File: config.mk
export PLATFORM = ihp-sg13g2
export DESIGN_NAME = uart_board_dump_flat
export DESIGN_NICKNAME = d
export VERILOG_FILES = /design/src/rtl/uart_board_dump_if.sv /design/src/rtl/uart_board_dump.sv /design/src/flat_wrapper.sv
export SDC_FILE = /design/constraint.sdc
export NUM_CORES = 1
export LEC_CHECK = 0
export ABC_AREA = 0
export BUFFER_PORTS_ARGS = -buffer_cell sg13g2_buf_4
export CAP_MARGIN = 15
export CORE_ASPECT_RATIO = 1.75
export CORE_MARGIN = 30
export CORE_UTILIZATION = 25
export DETAILED_ROUTE_END_ITERATION = 6
export HOLD_SLACK_MARGIN = 0.06
export PLACE_DENSITY = 0.39
export SLEW_MARGIN = 20
export SYNTH_ARGS = -nofsm -noshare
export SYNTH_HDL_FRONTEND = slang
export SYNTH_SLANG_ARGS = --single-unit
File: constraint.sdc
create_clock -name clk -period 1.7 [get_ports clk]
set_input_delay 0.34 -clock clk [delete_from_list [all_inputs] [get_ports clk]]
set_output_delay 0.34 -clock clk [all_outputs]
set_load 0.05 [all_outputs]
File: src/rtl/uart_board_dump_if.sv
// Byte handshake between uart_board_dump and the uart_tx upstream port.
// master = board dumper (drives wr/din), slave = transmitter (drives ready).
interface uart_board_dump_if;
  logic       tx_wr;
  logic [7:0] tx_din;
  logic       tx_ready;

  modport master (output tx_wr, output tx_din, input tx_ready);
  modport slave  (input tx_wr, input tx_din, output tx_ready);
endinterface

File: src/rtl/uart_board_dump.sv
// Streams a 3x3 tic-tac-toe board as ASCII text into uart_tx, one byte per handshake.
// Optional feature: define BOARD_DUMP_ANSI_EN to prefix the dump with ESC[2J ESC[H.
module uart_board_dump #(
  parameter logic [7:0] EMPTY_CHAR = 8'h2E,
  parameter logic [7:0] X_CHAR     = 8'h58,
  parameter logic [7:0] O_CHAR     = 8'h4F
) (
  input  logic                      clk,
  input  logic                      reset,
  input  logic                      start,
  input  logic [17:0]               board,
  output logic                      busy,
  output logic                      done,
  uart_board_dump_if.master         tx
);

`ifdef BOARD_DUMP_ANSI_EN
  localparam logic [5:0] LAST_IDX = 6'd41;
`else
  localparam logic [5:0] LAST_IDX = 6'd34;
`endif

  typedef enum logic [1:0] {IDLE, ISSUE, HOLD, WAIT} state_t;

  state_t      state_r, state_s;
  logic [5:0]  idx_r, idx_s;
  logic [17:0] snap_r, snap_s;
  logic        busy_r, busy_s;
  logic        done_r, done_s;
  logic        wr_r, wr_s;
  logic [7:0]  din_r, din_s;
  logic [7:0]  byte_s;

  function automatic logic [7:0] cell_char(input logic [1:0] code);
    logic [7:0] ch;
    case (code)
      2'b00:   ch = EMPTY_CHAR;
      2'b01:   ch = X_CHAR;
      2'b10:   ch = O_CHAR;
      default: ch = 8'h3F;
    endcase
    return ch;
  endfunction

  // Seven bytes per line: even lines are board rows, odd lines are separators.
  function automatic logic [7:0] text_byte(input logic [5:0] k, input logic [17:0] snap);
    logic [5:0] line_v;
    logic [5:0] col_v;
    logic [3:0] cell_v;
    logic [7:0] ch;
    line_v = k / 6'd7;
    col_v  = k % 6'd7;
    cell_v = 4'((line_v >> 1) * 6'd3 + (col_v >> 1));
    case (col_v)
      6'd5:        ch = 8'h0D;
      6'd6:        ch = 8'h0A;
      6'd1, 6'd3:  ch = line_v[0] ? 8'h2B : 8'h7C;
      default:     ch = line_v[0] ? 8'h2D : cell_char(snap[{cell_v, 1'b0} +: 2]);
    endcase
    return ch;
  endfunction

`ifdef BOARD_DUMP_ANSI_EN
  function automatic logic [7:0] ansi_byte(input logic [2:0] k);
    logic [7:0] ch;
    case (k)
      3'd0:    ch = 8'h1B;
      3'd1:    ch = 8'h5B;
      3'd2:    ch = 8'h32;
      3'd3:    ch = 8'h4A;
      3'd4:    ch = 8'h1B;
      3'd5:    ch = 8'h5B;
      3'd6:    ch = 8'h48;
      default: ch = 8'h00;
    endcase
    return ch;
  endfunction
`endif

  // Byte selected by the current index and the latched snapshot.
  always_comb begin
`ifdef BOARD_DUMP_ANSI_EN
    if (idx_r < 6'd7) begin
      byte_s = ansi_byte(idx_r[2:0]);
    end else begin
      byte_s = text_byte(idx_r - 6'd7, snap_r);
    end
`else
    byte_s = text_byte(idx_r, snap_r);
`endif
  end

  // Next-state and next-output logic.
  always_comb begin
    state_s = state_r;
    idx_s   = idx_r;
    snap_s  = snap_r;
    busy_s  = busy_r;
    done_s  = 1'b0;
    wr_s    = 1'b0;
    din_s   = din_r;
    case (state_r)
      IDLE: begin
        // A start landing on the done pulse is dropped.
        if (start && !done_r) begin
          snap_s  = board;
          idx_s   = 6'd0;
          busy_s  = 1'b1;
          state_s = ISSUE;
        end else begin
          state_s = IDLE;
        end
      end
      ISSUE: begin
        if (tx.tx_ready) begin
          wr_s    = 1'b1;
          din_s   = byte_s;
          state_s = HOLD;
        end else begin
          state_s = ISSUE;
        end
      end
      HOLD: begin
        state_s = WAIT;
      end
      WAIT: begin
        if (tx.tx_ready) begin
          if (idx_r == LAST_IDX) begin
            done_s  = 1'b1;
            busy_s  = 1'b0;
            state_s = IDLE;
          end else begin
            idx_s   = idx_r + 6'd1;
            state_s = ISSUE;
          end
        end else begin
          state_s = WAIT;
        end
      end
      default: begin
        busy_s  = 1'b0;
        state_s = IDLE;
      end
    endcase
  end

  // State, snapshot and registered outputs.
  always_ff @(posedge clk or posedge reset) begin
    if (reset) begin
      state_r <= IDLE;
      idx_r   <= 6'd0;
      snap_r  <= 18'd0;
      busy_r  <= 1'b0;
      done_r  <= 1'b0;
      wr_r    <= 1'b0;
      din_r   <= 8'h00;
    end else begin
      state_r <= state_s;
      idx_r   <= idx_s;
      snap_r  <= snap_s;
      busy_r  <= busy_s;
      done_r  <= done_s;
      wr_r    <= wr_s;
      din_r   <= din_s;
    end
  end

  assign busy      = busy_r;
  assign done      = done_r;
  assign tx.tx_wr  = wr_r;
  assign tx.tx_din = din_r;

endmodule

File: src/flat_wrapper.sv
// flat-port wrapper written by rule: the top's interface ports become plain ports
module uart_board_dump_flat 
#(
  parameter logic [7:0] EMPTY_CHAR = 8'h2E,
  parameter logic [7:0] X_CHAR     = 8'h58,
  parameter logic [7:0] O_CHAR     = 8'h4F
)
  (clk, reset, start, board, busy, done, tx_tx_wr, tx_tx_din, tx_tx_ready);
  uart_board_dump_if tx_i ();
  input  logic clk;
  input  logic reset;
  input  logic start;
  input  logic [17:0] board;
  output logic busy;
  output logic done;
  output wire logic [$bits(tx_i.tx_wr)-1:0] tx_tx_wr;
  output wire logic [$bits(tx_i.tx_din)-1:0] tx_tx_din;
  input wire logic [$bits(tx_i.tx_ready)-1:0] tx_tx_ready;
  assign tx_tx_wr = tx_i.tx_wr;
  assign tx_tx_din = tx_i.tx_din;
  assign tx_i.tx_ready = tx_tx_ready;
  uart_board_dump #(.EMPTY_CHAR(EMPTY_CHAR), .X_CHAR(X_CHAR), .O_CHAR(O_CHAR)) u_core (.clk(clk), .reset(reset), .start(start), .board(board), .busy(busy), .done(done), .tx(tx_i));
endmodule
# Word level (Yosys, flattened, before mapping)

Index checks and enable logic that the tools add are counted.

Output and inout bits: 11
Register bits: 37
Bits of input ports: 22
Logic and storage cells: 59

Equal/unequal tests: 14
Multiply operators: 1
Multiplexer cells: 22
$add $sub $neg: 2
Divide/modulo/power cells: 2
Reductions and logical operators: 10
Shift-type cells: 1

Operators with widths:

| kind                                                   | count |
|---|---|
| one-hot mux 8 bit (3 select lines)                     | 1 |
| one-hot mux 7 bit (3 select lines)                     | 1 |
| 2-to-1 mux 6 bit                                       | 3 |
| variable part select 18 x 6 -> 2 bit                   | 1 |
| 2-to-1 mux 7 bit                                       | 2 |
| == test 6 x 3 -> 1 bit (second input constant)         | 2 |
| one-hot mux 6 bit (2 select lines)                     | 1 |
| 2-to-1 mux 1 bit                                       | 10 |
| one-hot mux 2 bit (4 select lines)                     | 1 |
| AND reduction 4 bit                                    | 2 |
| adder 6 x 1 -> 6 bit (second input constant)           | 1 |
| divider 6 x 3 -> 6 bit (second input constant)         | 1 |
| == test 2 bit (second input constant)                  | 3 |
| == test 6 x 1 -> 1 bit (second input constant)         | 1 |
| == test 6 x 2 -> 1 bit (second input constant)         | 1 |
| == test 6 bit (second input constant)                  | 1 |
| modulo 6 x 3 -> 6 bit (second input constant)          | 1 |
| multiplier 5 x 2 -> 4 bit (second input constant)      | 1 |
| adder 4 bit                                            | 1 |
| == test 2 x 1 -> 1 bit (second input constant)         | 2 |
| logical NOT 2 bit                                      | 2 |
| 2-to-1 mux 2 bit                                       | 2 |
| inequality test 2 x 1 -> 1 bit (second input constant) | 2 |
| inequality test 2 bit (second input constant)          | 2 |
| other kinds (6)                                        | 7 |

# Longest topological paths before layout

Gate-level depths: netlist of run 1.

Word-level depth: 8
Gate-level depth with buffers: 10

# Worst setup path after synthesis of run 1

Ideal clock, no wire load.

Path kind: reg-to-reg
Start point: reg u_core.idx_r[5]
End point: reg u_core.din_r[6] (netlist: u_core.tx.tx_din[6])
Period minus slack after synthesis: 1.512 ns
Arrival: 1.387 ns
Required time: 1.576 ns
Cell stages (with the launch flop): 9
Path slack: 0.188 ns
Path buffers: 0
Library setup time: 0.124 ns
Cells stage by stage: dfrbpq_1 -> a21o_2 -> a21o_1 -> nand3_1 -> a21o_2 -> or3_1 -> a221oi_1 -> xnor2_1 -> o21ai_1

Cells in the longest elaborated chain, start to end: 8

Ends and longest elaborated chain:

| what                                  | RTL line               | RTL |
|---|---|---|
| start: declaration                    | uart_board_dump.sv:26  | `logic [5:0] idx_r, idx_s;` |
| start signal: assignment              | uart_board_dump.sv:159 | `idx_r <= idx_s;` |
| divider 6 x 3 -> 6 bit                | uart_board_dump.sv:51  | `line_v = k / 6'd7;` |
| multiplier 5 x 2 -> 4 bit             | uart_board_dump.sv:53  | `cell_v = 4'((line_v >> 1) * 6'd3 + (col_v >> 1));` |
| adder 4 bit                           | uart_board_dump.sv:53  |  |
| variable part select 18 x 6 -> 2 bit  | uart_board_dump.sv:58  | `default: ch = line_v[0] ? 8'h2D : cell_char(snap[{cell_v, 1'b0} +: 2]);` |
| == test 2 bit (tied with other cells) | uart_board_dump.sv:36  | `case (code)` |
| one-hot mux 7 bit (3 select lines)    | uart_board_dump.sv:36  |  |
| 2-to-1 mux 7 bit                      | uart_board_dump.sv:58  |  |
| one-hot mux 8 bit (3 select lines) *  | uart_board_dump.sv:54  | `case (col_v)` |
| end signal: assignment                | uart_board_dump.sv:164 | `din_r <= din_s;` |
| end: declaration                      | uart_board_dump.sv:31  | `logic [7:0] din_r, din_s;` |

Every way passes the cells marked *; elsewhere a longest branch is shown, timed or not.
A chain may end at the register's enable or synchronous reset.

# Final worst setup path of run 1

Ends and elaborated chain as after synthesis.

==> summary.txt, run 1 <==
Clock network
  • Clock-pin transition on the worst setup and hold timing paths: 0.03 ns
  • CTS Sinks: 36
  • CTS tree: done
  • Max Root-Sink Buffers: 2
  • H-tree level count: 3
  • Clock latency at the later pin of the worst-skew pair: about 0.18 ns
  • Clock Tree Root: buf_8
  • Clock buffer count from CTS: 9

Power and ir drop
  • Leakage power: around 750 nW
  • Tot Pwr: approximately 3.6 mW
  • P per Cell Area: roughly 640 nW/um^2
  • Maximum VDD drop: ~6.3 mV

Finish
  • Final Cell Area: 5650 sq um
  • Antenna cells: 0
  • Layout Nets: about 420
  • Share of layout cells above drive strength 1: between 10% and 20%
  • Area grow syn2layout: 28.3%

Yosys
  • Syn nets: 317
  • Ys flop type: dfrbpq_1
  • Post-Syn Instances: between 200 and 300
  • Top-count cell post-synth: o21ai_1
  • Synth area leader: dfrbpq_1
  • Post-synth cell types: 35
  • Yosys warning count: 1
  • Syn Area/Cell: ~15 sq um
  • Post-synthesis sequential area ratio: 40.0%
  • Post-synth top area share: approximately two fifths
  • FF+latch count, synth: 36
  • Area contributors post-synth: dfrbpq_1 (40%), mux2_1 (8.2%), o21ai_1 (7.8%)
  • Cell area after synthesis: between 4000 and 5000 sq um
  • Top cells by count, synth: o21ai_1 (38), dfrbpq_1 (36), nor2_1 (24)

Placement
  • GP Congestion: a little under 0.5
  • Post-DP HPWL: 9470 microns
  • DP Area: roughly 5200 sq um
  • Number of port buffers: 31
  • Worst slack at placement: between 0.05 and 0.06 ns

STA
  • Post-layout min period: 1.60 ns
  • Final WS setup: a little over 0.1 ns
  • Hold Fails Final Rpt: 0
  • Max-fanout violation count: 0
  • Post-Route Setup TNS: 0 ns
  • Measured slew at the worst slew-check pin: ~0.25 ns
  • Final Cycle Share: between 90% and 100%
  • Relative slew slack: about nine tenths
  • Post-Route Skew: a little over 0.004 ns
  • Slew Viols, Final: 0
  • F_max: 0.626 GHz
  • Final setup fails: 0
  • RSZ-0062 raised after global routing: true

Floorplanning
  • Initial core utilization: approximately a quarter
  • Die Span Y: ~240 microns
  • Core region area: 17400 sq um
  • Io pins: 33
  • N_taps: 0
  • Die width: ~160 microns
  • FP Rows: 46
  • DIE AREA: roughly 38000 sq um

Detailed routing
  • Routed wl Metal4: about 770 microns
  • 1st-pass router iterations: 4
  • DRC: 0
  • Metal2 WL: 6310 microns
  • Drt wl/cell: roughly 28 microns
  • Via count: between 2000 and 2500
  • DR WL Metal3: roughly 4300 microns
  • Final ANT Viol Nets: 0
  • Routed vias/inst: 6.16
  • Total wire length: between 10000 and 15000 microns
  • Starting DRT DRC Count: roughly 130

Worst setup path
  • Crit path DAT: approximately 1.6 ns
  • Crit Path Category: reg2reg
  • Type of destination of the critical path: flop
  • CP max FO: 7
  • Crit path required time: roughly 1.7 ns
  • Critical Path Start Type: flop

GRT
  • First-pass GRT wire length: about 17000 microns
  • Grt total ovfl: 0
  • Total track usage: about 4.3%
  • Vias in the first global route: between 2000 and 3000
  • Initial antenna violation count: 0
  • Largest net degree at the start of global routing: 9

Outcome
  • Outcome: completed

Worst hold path
  • Worst min-delay path class: reg2reg

Job
  • Max-cap violation count: 0
## worst max-delay path, stage by stage, from the launching register on
cell	delay, ns
dfrbpq_2	0.21
buf_8	0.09
or2_1	0.10
a221oi_1	0.18
o21ai_1	0.18
or3_1	0.18
a221oi_1	0.14
a221oi_1	0.07
buf_2	0.13
xnor2_1	0.10
o21ai_1	0.10
## area by class of cell
type	count	area (sq um)
clock buffer	9	212
clock inverter	4	21.8
fill	1208	11700
inverter	16	88.9
multi-input combinational	222	2360
sequential	36	1770
tie	1	7.26
timing repair buffer	116	1190
## sequential cells by signal, summed over array words and instances, names as in the netlist
signal            flops
u_core.state_r        2
u_core.snap_r        18
u_core.done           1
u_core.tx.tx_din      7
u_core.idx_r          6
u_core.tx.tx_wr       1
u_core.busy           1
## where the power goes
part	switching (mW)	total, mW	internal [mW]
sequential	0.130	1.73	1.60
clock	0.235	0.630	0.395
combinational	0.670	1.27	0.600
total	1.03	3.63	2.59
## per-layer routing
metal | global-route usage (%) | up-vias | part of all wire, %
Metal5 | 0 | - | 0
Metal4 | 0.133 | 0 | 6.8
Metal2 | 12.1 | 1126 | 55
Metal3 | 5.61 | 75 | 38
Metal1 | - | 1287 | -
## cell families after synthesis
group,count (synthesis),share of synthesized area [%]
compound gates,90,21.7
xor+xnor,5,1.65
other cells,1,0.165
mux,20,8.24
flops,36,40.0
buf+inv,36,6.55
simple gates,107,21.7
## final timing paths
path,startpoint,slack (ns),cells after the start,endpoint
setup reg to reg,u_core.idx_r[5],0.10,10,u_core.tx.tx_din[6]
min in group asynchronous,reset,0.63,3,u_core.snap_r[14]
max in group asynchronous,reset,0.92,3,u_core.tx.tx_din[6]
setup / recovery,u_core.idx_r[5],0.10,10,u_core.tx.tx_din[6]
hold / removal,u_core.busy,0.29,2,u_core.busy
hold reg to reg,u_core.busy,0.29,2,u_core.busy
## per-stage QoR
stage	hold slack (ns)	util, %	std cells
after floorplan	0.280	-	295
after global placement	0.287	30.1	374
after detailed placement	0.297	30.1	374
after CTS	0.303	31.4	387
after global routing	0.307	32.6	404
final	0.295	32.6	404
## placed cells by master (no fill, tap or decap), types with 9 or more instances in the layout
cell	n
buf_1	64
o21ai_1	38
buf_4	34
dfrbpq_1	31
nor2_1	24
mux2_1	20
inv_1	19
a21oi_1	18
nand2_1	17
buf_8	14
a221oi_1	13
buf_2	13
and2_1	12
a22oi_1	9
## timing repair
item / 4_1_cts / 5_1_grt
resized for setup: 0 / 15
setup buffers: 0 / 17
setup endpoints to repair: 0 / 6
hold buffers: 0 / 0
(Power assumes the default switching activity.)
==> run 2, diff against run 1 <==
- CELL_PAD_IN_SITES_DETAIL_PLACEMENT: default -> 2
- CELL_PAD_IN_SITES_GLOBAL_PLACEMENT: default -> 2
- PLACE_DENSITY: 0.39 -> 0.55
- SLEW_MARGIN: 20 -> default
==> summary.txt, run 2 (synthesis gave the netlist of run 1 again) <==
STA
  • Hold Fails Final Rpt: 0
  • Post-layout min period: 1.67 ns
  • RSZ-0062 raised after global routing: true
  • Measured slew at the worst slew-check pin: roughly 0.25 ns
  • Slew Viols, Final: 0
  • F_max: ~0.6 GHz
  • Final WS setup: 0.0326 ns
  • Post-Route Setup TNS: 0 ns
  • Final setup fails: 0
  • Final Cycle Share: between 90% and 100%
  • Relative slew slack: about nine tenths
  • Max-fanout violation count: 0
  • Post-Route Skew: about 0.0036 ns

Floorplanning
  • Initial core utilization: between 20% and 30%
  • Io pins: 33
  • FP Rows: 46
  • N_taps: 0
  • Die width: roughly 160 microns
  • DIE AREA: about 38000 sq um
  • Core region area: 17400 sq um
  • Die Span Y: between 200 and 250 microns

Finish
  • Share of layout cells above drive strength 1: between 20% and 30%
  • Antenna cells: 0
  • Area grow syn2layout: 29.1%
  • Final Cell Area: roughly 5700 sq um
  • Top reg by flops: u_core.snap_r
  • Largest register FFs: 18
  • Layout Nets: ~420
  • Most common cell after layout, fill and taps aside: buf_1
  • Commonest non-fill, non-tap cells in the layout: buf_1 (57), o21ai_1 (38), buf_4 (37)

Detailed routing
  • Via count: ~2500
  • Total wire length: 12600 microns
  • Starting DRT DRC Count: 122
  • Routed vias/inst: roughly 6.2
  • Metal2 WL: approximately 7800 microns
  • DR WL Metal3: approximately 4600 microns
  • Routed wl Metal4: ~110 microns
  • DRC: 0
  • 1st-pass router iterations: 4
  • Final ANT Viol Nets: 0
  • Drt wl/cell: roughly 31 microns

Clock network
  • Clock buffer count from CTS: 9
  • Max Root-Sink Buffers: 2
  • CTS tree: done
  • Clock latency at the later pin of the worst-skew pair: about 0.17 ns
  • Clock Tree Root: buf_8
  • Clock-pin transition on the worst setup and hold timing paths: roughly 0.030 ns
  • H-tree level count: 3
  • CTS Sinks: 36
  • # hold bufs at CTS: 0

Placement
  • Number of port buffers: 31
  • DP Area: roughly 5300 sq um
  • Worst slack at placement: -0.0259 ns
  • Post-DP HPWL: around 10000 microns
  • GP Congestion: between 0.4 and 0.5

Outcome
  • Outcome: completed

GRT
  • Grt total ovfl: 0
  • Largest net degree at the start of global routing: 9
  • Most Crowded Layer GR: Metal2
  • Vias in the first global route: around 2700
  • Grt Metal2 use: around 13%
  • GR Util Metal4: 0%
  • Total track usage: between 4 and 5%
  • First-pass GRT wire length: between 15000 and 20000 microns
  • Initial antenna violation count: 0
  • Routing usage on Metal3: roughly 5.8%

Worst setup path
  • Type of destination of the critical path: flop
  • Crit path DAT: approximately 1.7 ns
  • Crit Path Category: reg2reg
  • Crit-path slowest cell: o21ai_1
  • Bufs and invs on worst path: 3
  • Most frequent CP cell: o21ai_1
  • Worst path max stage delay: around 0.25 ns
  • Delay-heaviest family, CP: compound AO/OA/AOI/OAI gates
  • Crit path cell chain: buf_8 > and2_2 > a221oi_1 > o21ai_1 > buf_1 > o21ai_1 > a221oi_1 > buf_1 > nor3_2 > xnor2_1 > o21ai_1
  • Critical Path Start Type: flop
  • CP max FO: 6
  • Crit path required time: about 1.7 ns

Power and ir drop
  • Maximum VDD drop: just under 6 mV
  • P per Cell Area: 651 nW/um^2
  • Leakage power: approximately 740 nW
  • Tot Pwr: approximately 3.7 mW

Worst hold path
  • Worst min-delay path class: reg2reg

Job
  • Max-cap violation count: 0
-- run 2: cell count changes in the layout (fill, tap and decap cells not counted), moves of 2 or more --
cell    delta
buf_1      -7
buf_4      +3
buf_2      +2
nor3_1     -2
nor3_2     +2
-- run 2: worst reg2reg max path, stage delays in order (launching register included) --
cell and delay, ns:
dfrbpq_2 0.22, buf_8 0.09, and2_2 0.11, a221oi_1 0.10
o21ai_1 0.25, buf_1 0.13, o21ai_1 0.06, a221oi_1 0.20
buf_1 0.13, nor3_2 0.06, xnor2_1 0.10, o21ai_1 0.09
-- run 2: power breakdown --
| part | switching, mW | internal (mW) | total (mW) |
|---|---|---|---|
| sequential | 0.137 | 1.60 | 1.74 |
| clock | 0.238 | 0.395 | 0.634 |
| combinational | 0.717 | 0.613 | 1.33 |
-- run 2: stage by stage --
step / cells / hold WS [ns] / utilization [%]
2_1_floorplan: 295 / 0.280 / -
3_3_place_gp: 379 / 0.287 / 30.5
3_5_place_dp: 379 / 0.295 / 30.5
4_1_cts: 394 / 0.299 / 32.0
5_1_grt: 402 / 0.304 / 32.8
6_report: 402 / 0.290 / 32.8
-- run 2: path summary, 6_finish.rpt --
check	slack, ns	startpoint	to	cells past startpoint
max	0.03	u_core.idx_r[5]	u_core.tx.tx_din[6]	11
min	0.29	u_core.busy	u_core.busy	2
max reg2reg	0.03	u_core.idx_r[5]	u_core.tx.tx_din[6]	11
min reg2reg	0.29	u_core.busy	u_core.busy	2
max in group asynchronous	0.82	reset	u_core.tx.tx_din[0]	4
min in group asynchronous	0.50	reset	u_core.snap_r[5]	2
-- run 2: area by class of cell --
cell class                      instances  area [sq um]
Clock inverter                          4          21.8
Inverter                               16          88.9
Fill cell                            1257         11700
Sequential cell                        36          1770
Multi-Input combinational cell        222          2380
Timing Repair Buffer                  114          1200
Tie cell                                1          7.26
Clock buffer                            9           212
-- run 2: routing by layer --
metal   share of wire, %  vias to the layer above
Metal5                 0                        -
Metal4              0.85                        0
Metal3                37                       15
Metal2                62                     1187
Metal1                 -                     1283
-- run 2: timing repair --
| item | 4_1_cts | 5_1_grt |
|---|---|---|
| endpoints found under the setup margin | 3 | 6 |
| pin swaps | 2 | 13 |
| setup buffers | 2 | 8 |
| resized for setup | 5 | 15 |
==> run 3, diff against run 2 <==
- HOLD_SLACK_MARGIN: 0.06 -> default
- PLACE_DENSITY: 0.55 -> 0.58
==> summary.txt, run 3 (synthesis gave the netlist of run 1 again) <==
Clock network
  • H-tree level count: 3
  • Clock buffer count from CTS: 9
  • Clock latency at the later pin of the worst-skew pair: around 0.17 ns
  • Clock Tree Root: buf_8
  • CTS tree: done
  • Max Root-Sink Buffers: 2
  • # hold bufs at CTS: 0
  • CTS Sinks: 36
  • Clock-pin transition on the worst setup and hold timing paths: about 0.03 ns

Floorplanning
  • DIE AREA: about 38000 sq um
  • N_taps: 0
  • Die width: 160 microns
  • FP Rows: 46
  • Core region area: approximately 17000 sq um
  • Io pins: 33
  • Die Span Y: between 200 and 250 microns
  • Initial core utilization: between 20% and 30%

Detailed routing
  • Routed vias/inst: ~6.2
  • Total wire length: 12300 microns
  • Via count: around 2400
  • Drt wl/cell: about 31 microns
  • 1st-pass router iterations: 4
  • Starting DRT DRC Count: 101
  • Final ANT Viol Nets: 0
  • DRC: 0

GRT
  • Initial antenna violation count: 0
  • Largest net degree at the start of global routing: 9
  • First-pass GRT wire length: about 18000 microns
  • Grt total ovfl: 0
  • Vias in the first global route: 2563
  • Total track usage: between 4 and 5%

Worst setup path
  • Crit Path Category: reg2reg
  • Critical Path Start Type: flop
  • Type of destination of the critical path: flop
  • FF-to-FF path depth: 10
  • CP max FO: 8
  • Crit path required time: ~1.8 ns
  • Crit path DAT: 1.67 ns

Job
  • Max-cap violation count: 0

Finish
  • Area grow syn2layout: 27.0%
  • Layout Nets: about 420
  • Final Cell Area: 5600 sq um
  • Commonest non-fill, non-tap cells in the layout: buf_1 (55), o21ai_1 (38), buf_4 (34)
  • Most common cell after layout, fill and taps aside: buf_1
  • Top reg by flops: u_core.snap_r
  • Share of layout cells above drive strength 1: 20.8%
  • Layout Utilization: roughly 32%
  • Antenna cells: 0
  • Final non-filler cell total: slightly below 400
  • Largest register FFs: 18

Worst hold path
  • Hold path depth: 2
  • Worst min-delay path class: reg2reg

Placement
  • Number of port buffers: 31
  • Placed Instances: ~380
  • Post-DP HPWL: a little over 10000 microns
  • Worst slack at placement: between 0.0015 and 0.002 ns
  • DP Area: about 5300 sq um
  • GP Congestion: about 0.50

STA
  • Final WS setup: roughly 0.074 ns
  • Slew Viols, Final: 0
  • Final Cycle Share: 95.7%
  • Max-fanout violation count: 0
  • Post-layout min period: 1.63 ns
  • Measured slew at the worst slew-check pin: between 0.2 and 0.3 ns
  • Final setup fails: 0
  • F_max: roughly 0.61 GHz
  • Post-Route Skew: between 0.003 and 0.004 ns
  • Final hold slack: between 0.2 and 0.3 ns
  • Hold Fails Final Rpt: 0
  • Relative slew slack: between 80% and 90%

Power and ir drop
  • Switch Pwr: 1.07 mW
  • Comb power frac: 36.0%
  • Reg power frac: between 40% and 50%
  • Maximum VDD drop: a little under 6 mV
  • P per Cell Area: about 660 nW/um^2
  • Switching power share of the total: 29.1%
  • Leakage power: 751 nW
  • Int Power: approximately 2.6 mW
  • Clock group share of total power: between 10% and 20%

Outcome
  • Outcome: completed
-- run 3: cell types whose count changed in the layout (fill, tap and decap cells not counted), sizes merged --
cell,delta
buf,-7
-- run 3: per-stage QoR --
step | power [mW] | setup TNS (ns)
after detailed placement | 3.07 | 0
after CTS | 3.72 | 0
after global placement | 3.05 | 0
after floorplan | 2.55 | 0
after global routing | 3.91 | -0.0198
final | 3.68 | 0
-- run 3: critical path, stage by stage, from the launching register on --
cell	delay [ns]
dfrbpq_2	0.21
buf_2	0.11
or2_1	0.11
a221oi_1	0.14
o21ai_1	0.19
or3_1	0.17
a221oi_1	0.16
a221oi_1	0.08
buf_2	0.13
xnor2_1	0.10
o21ai_1	0.09
-- run 3: metal layers --
metal	track usage, %	vias to the layer above	part of all wire, %	routed length, microns
Metal5	0	-	0	0
Metal1	-	1268	-	-
Metal2	13.0	1127	59	7300
Metal4	0.458	0	5.4	667
Metal3	5.54	53	35	4350
-- run 3: final timing paths --
path                            slack, ns             from             endpoint
worst max-delay path                 0.07  u_core.idx_r[3]  u_core.tx.tx_din[6]
worst min-delay path                 0.30      u_core.busy          u_core.busy
worst max register to register       0.07  u_core.idx_r[3]  u_core.tx.tx_din[6]
worst min register to register       0.30      u_core.busy          u_core.busy
max in group asynchronous            0.83            reset  u_core.tx.tx_din[2]
min in group asynchronous            0.41            reset    u_core.state_r[1]
-- run 3: cell type report --
class | count | area [sq um]
fill | 1266 | 11800
multi-input combinational | 222 | 2360
sequential | 36 | 1770
timing repair buffer | 107 | 1130
clock buffer | 9 | 212
inverter | 16 | 90.7
clock inverter | 4 | 21.8
tie | 1 | 7.26
-- run 3: power groups by stage --
| stage | logic [mW] | clock network [mW] | registers (mW) |
|---|---|---|---|
| after floorplan | 0.739 | 0 | 1.81 |
| after global placement | 1.31 | 0 | 1.74 |
| after detailed placement | 1.32 | 0 | 1.74 |
| after CTS | 1.33 | 0.655 | 1.74 |
| after global routing | 1.45 | 0.693 | 1.76 |
| final | 1.33 | 0.633 | 1.73 |
-- run 3: repair_timing --
item                       CTS  global route
resized for setup            0            19
setup buffers                0             6
setup endpoints to repair    0            12
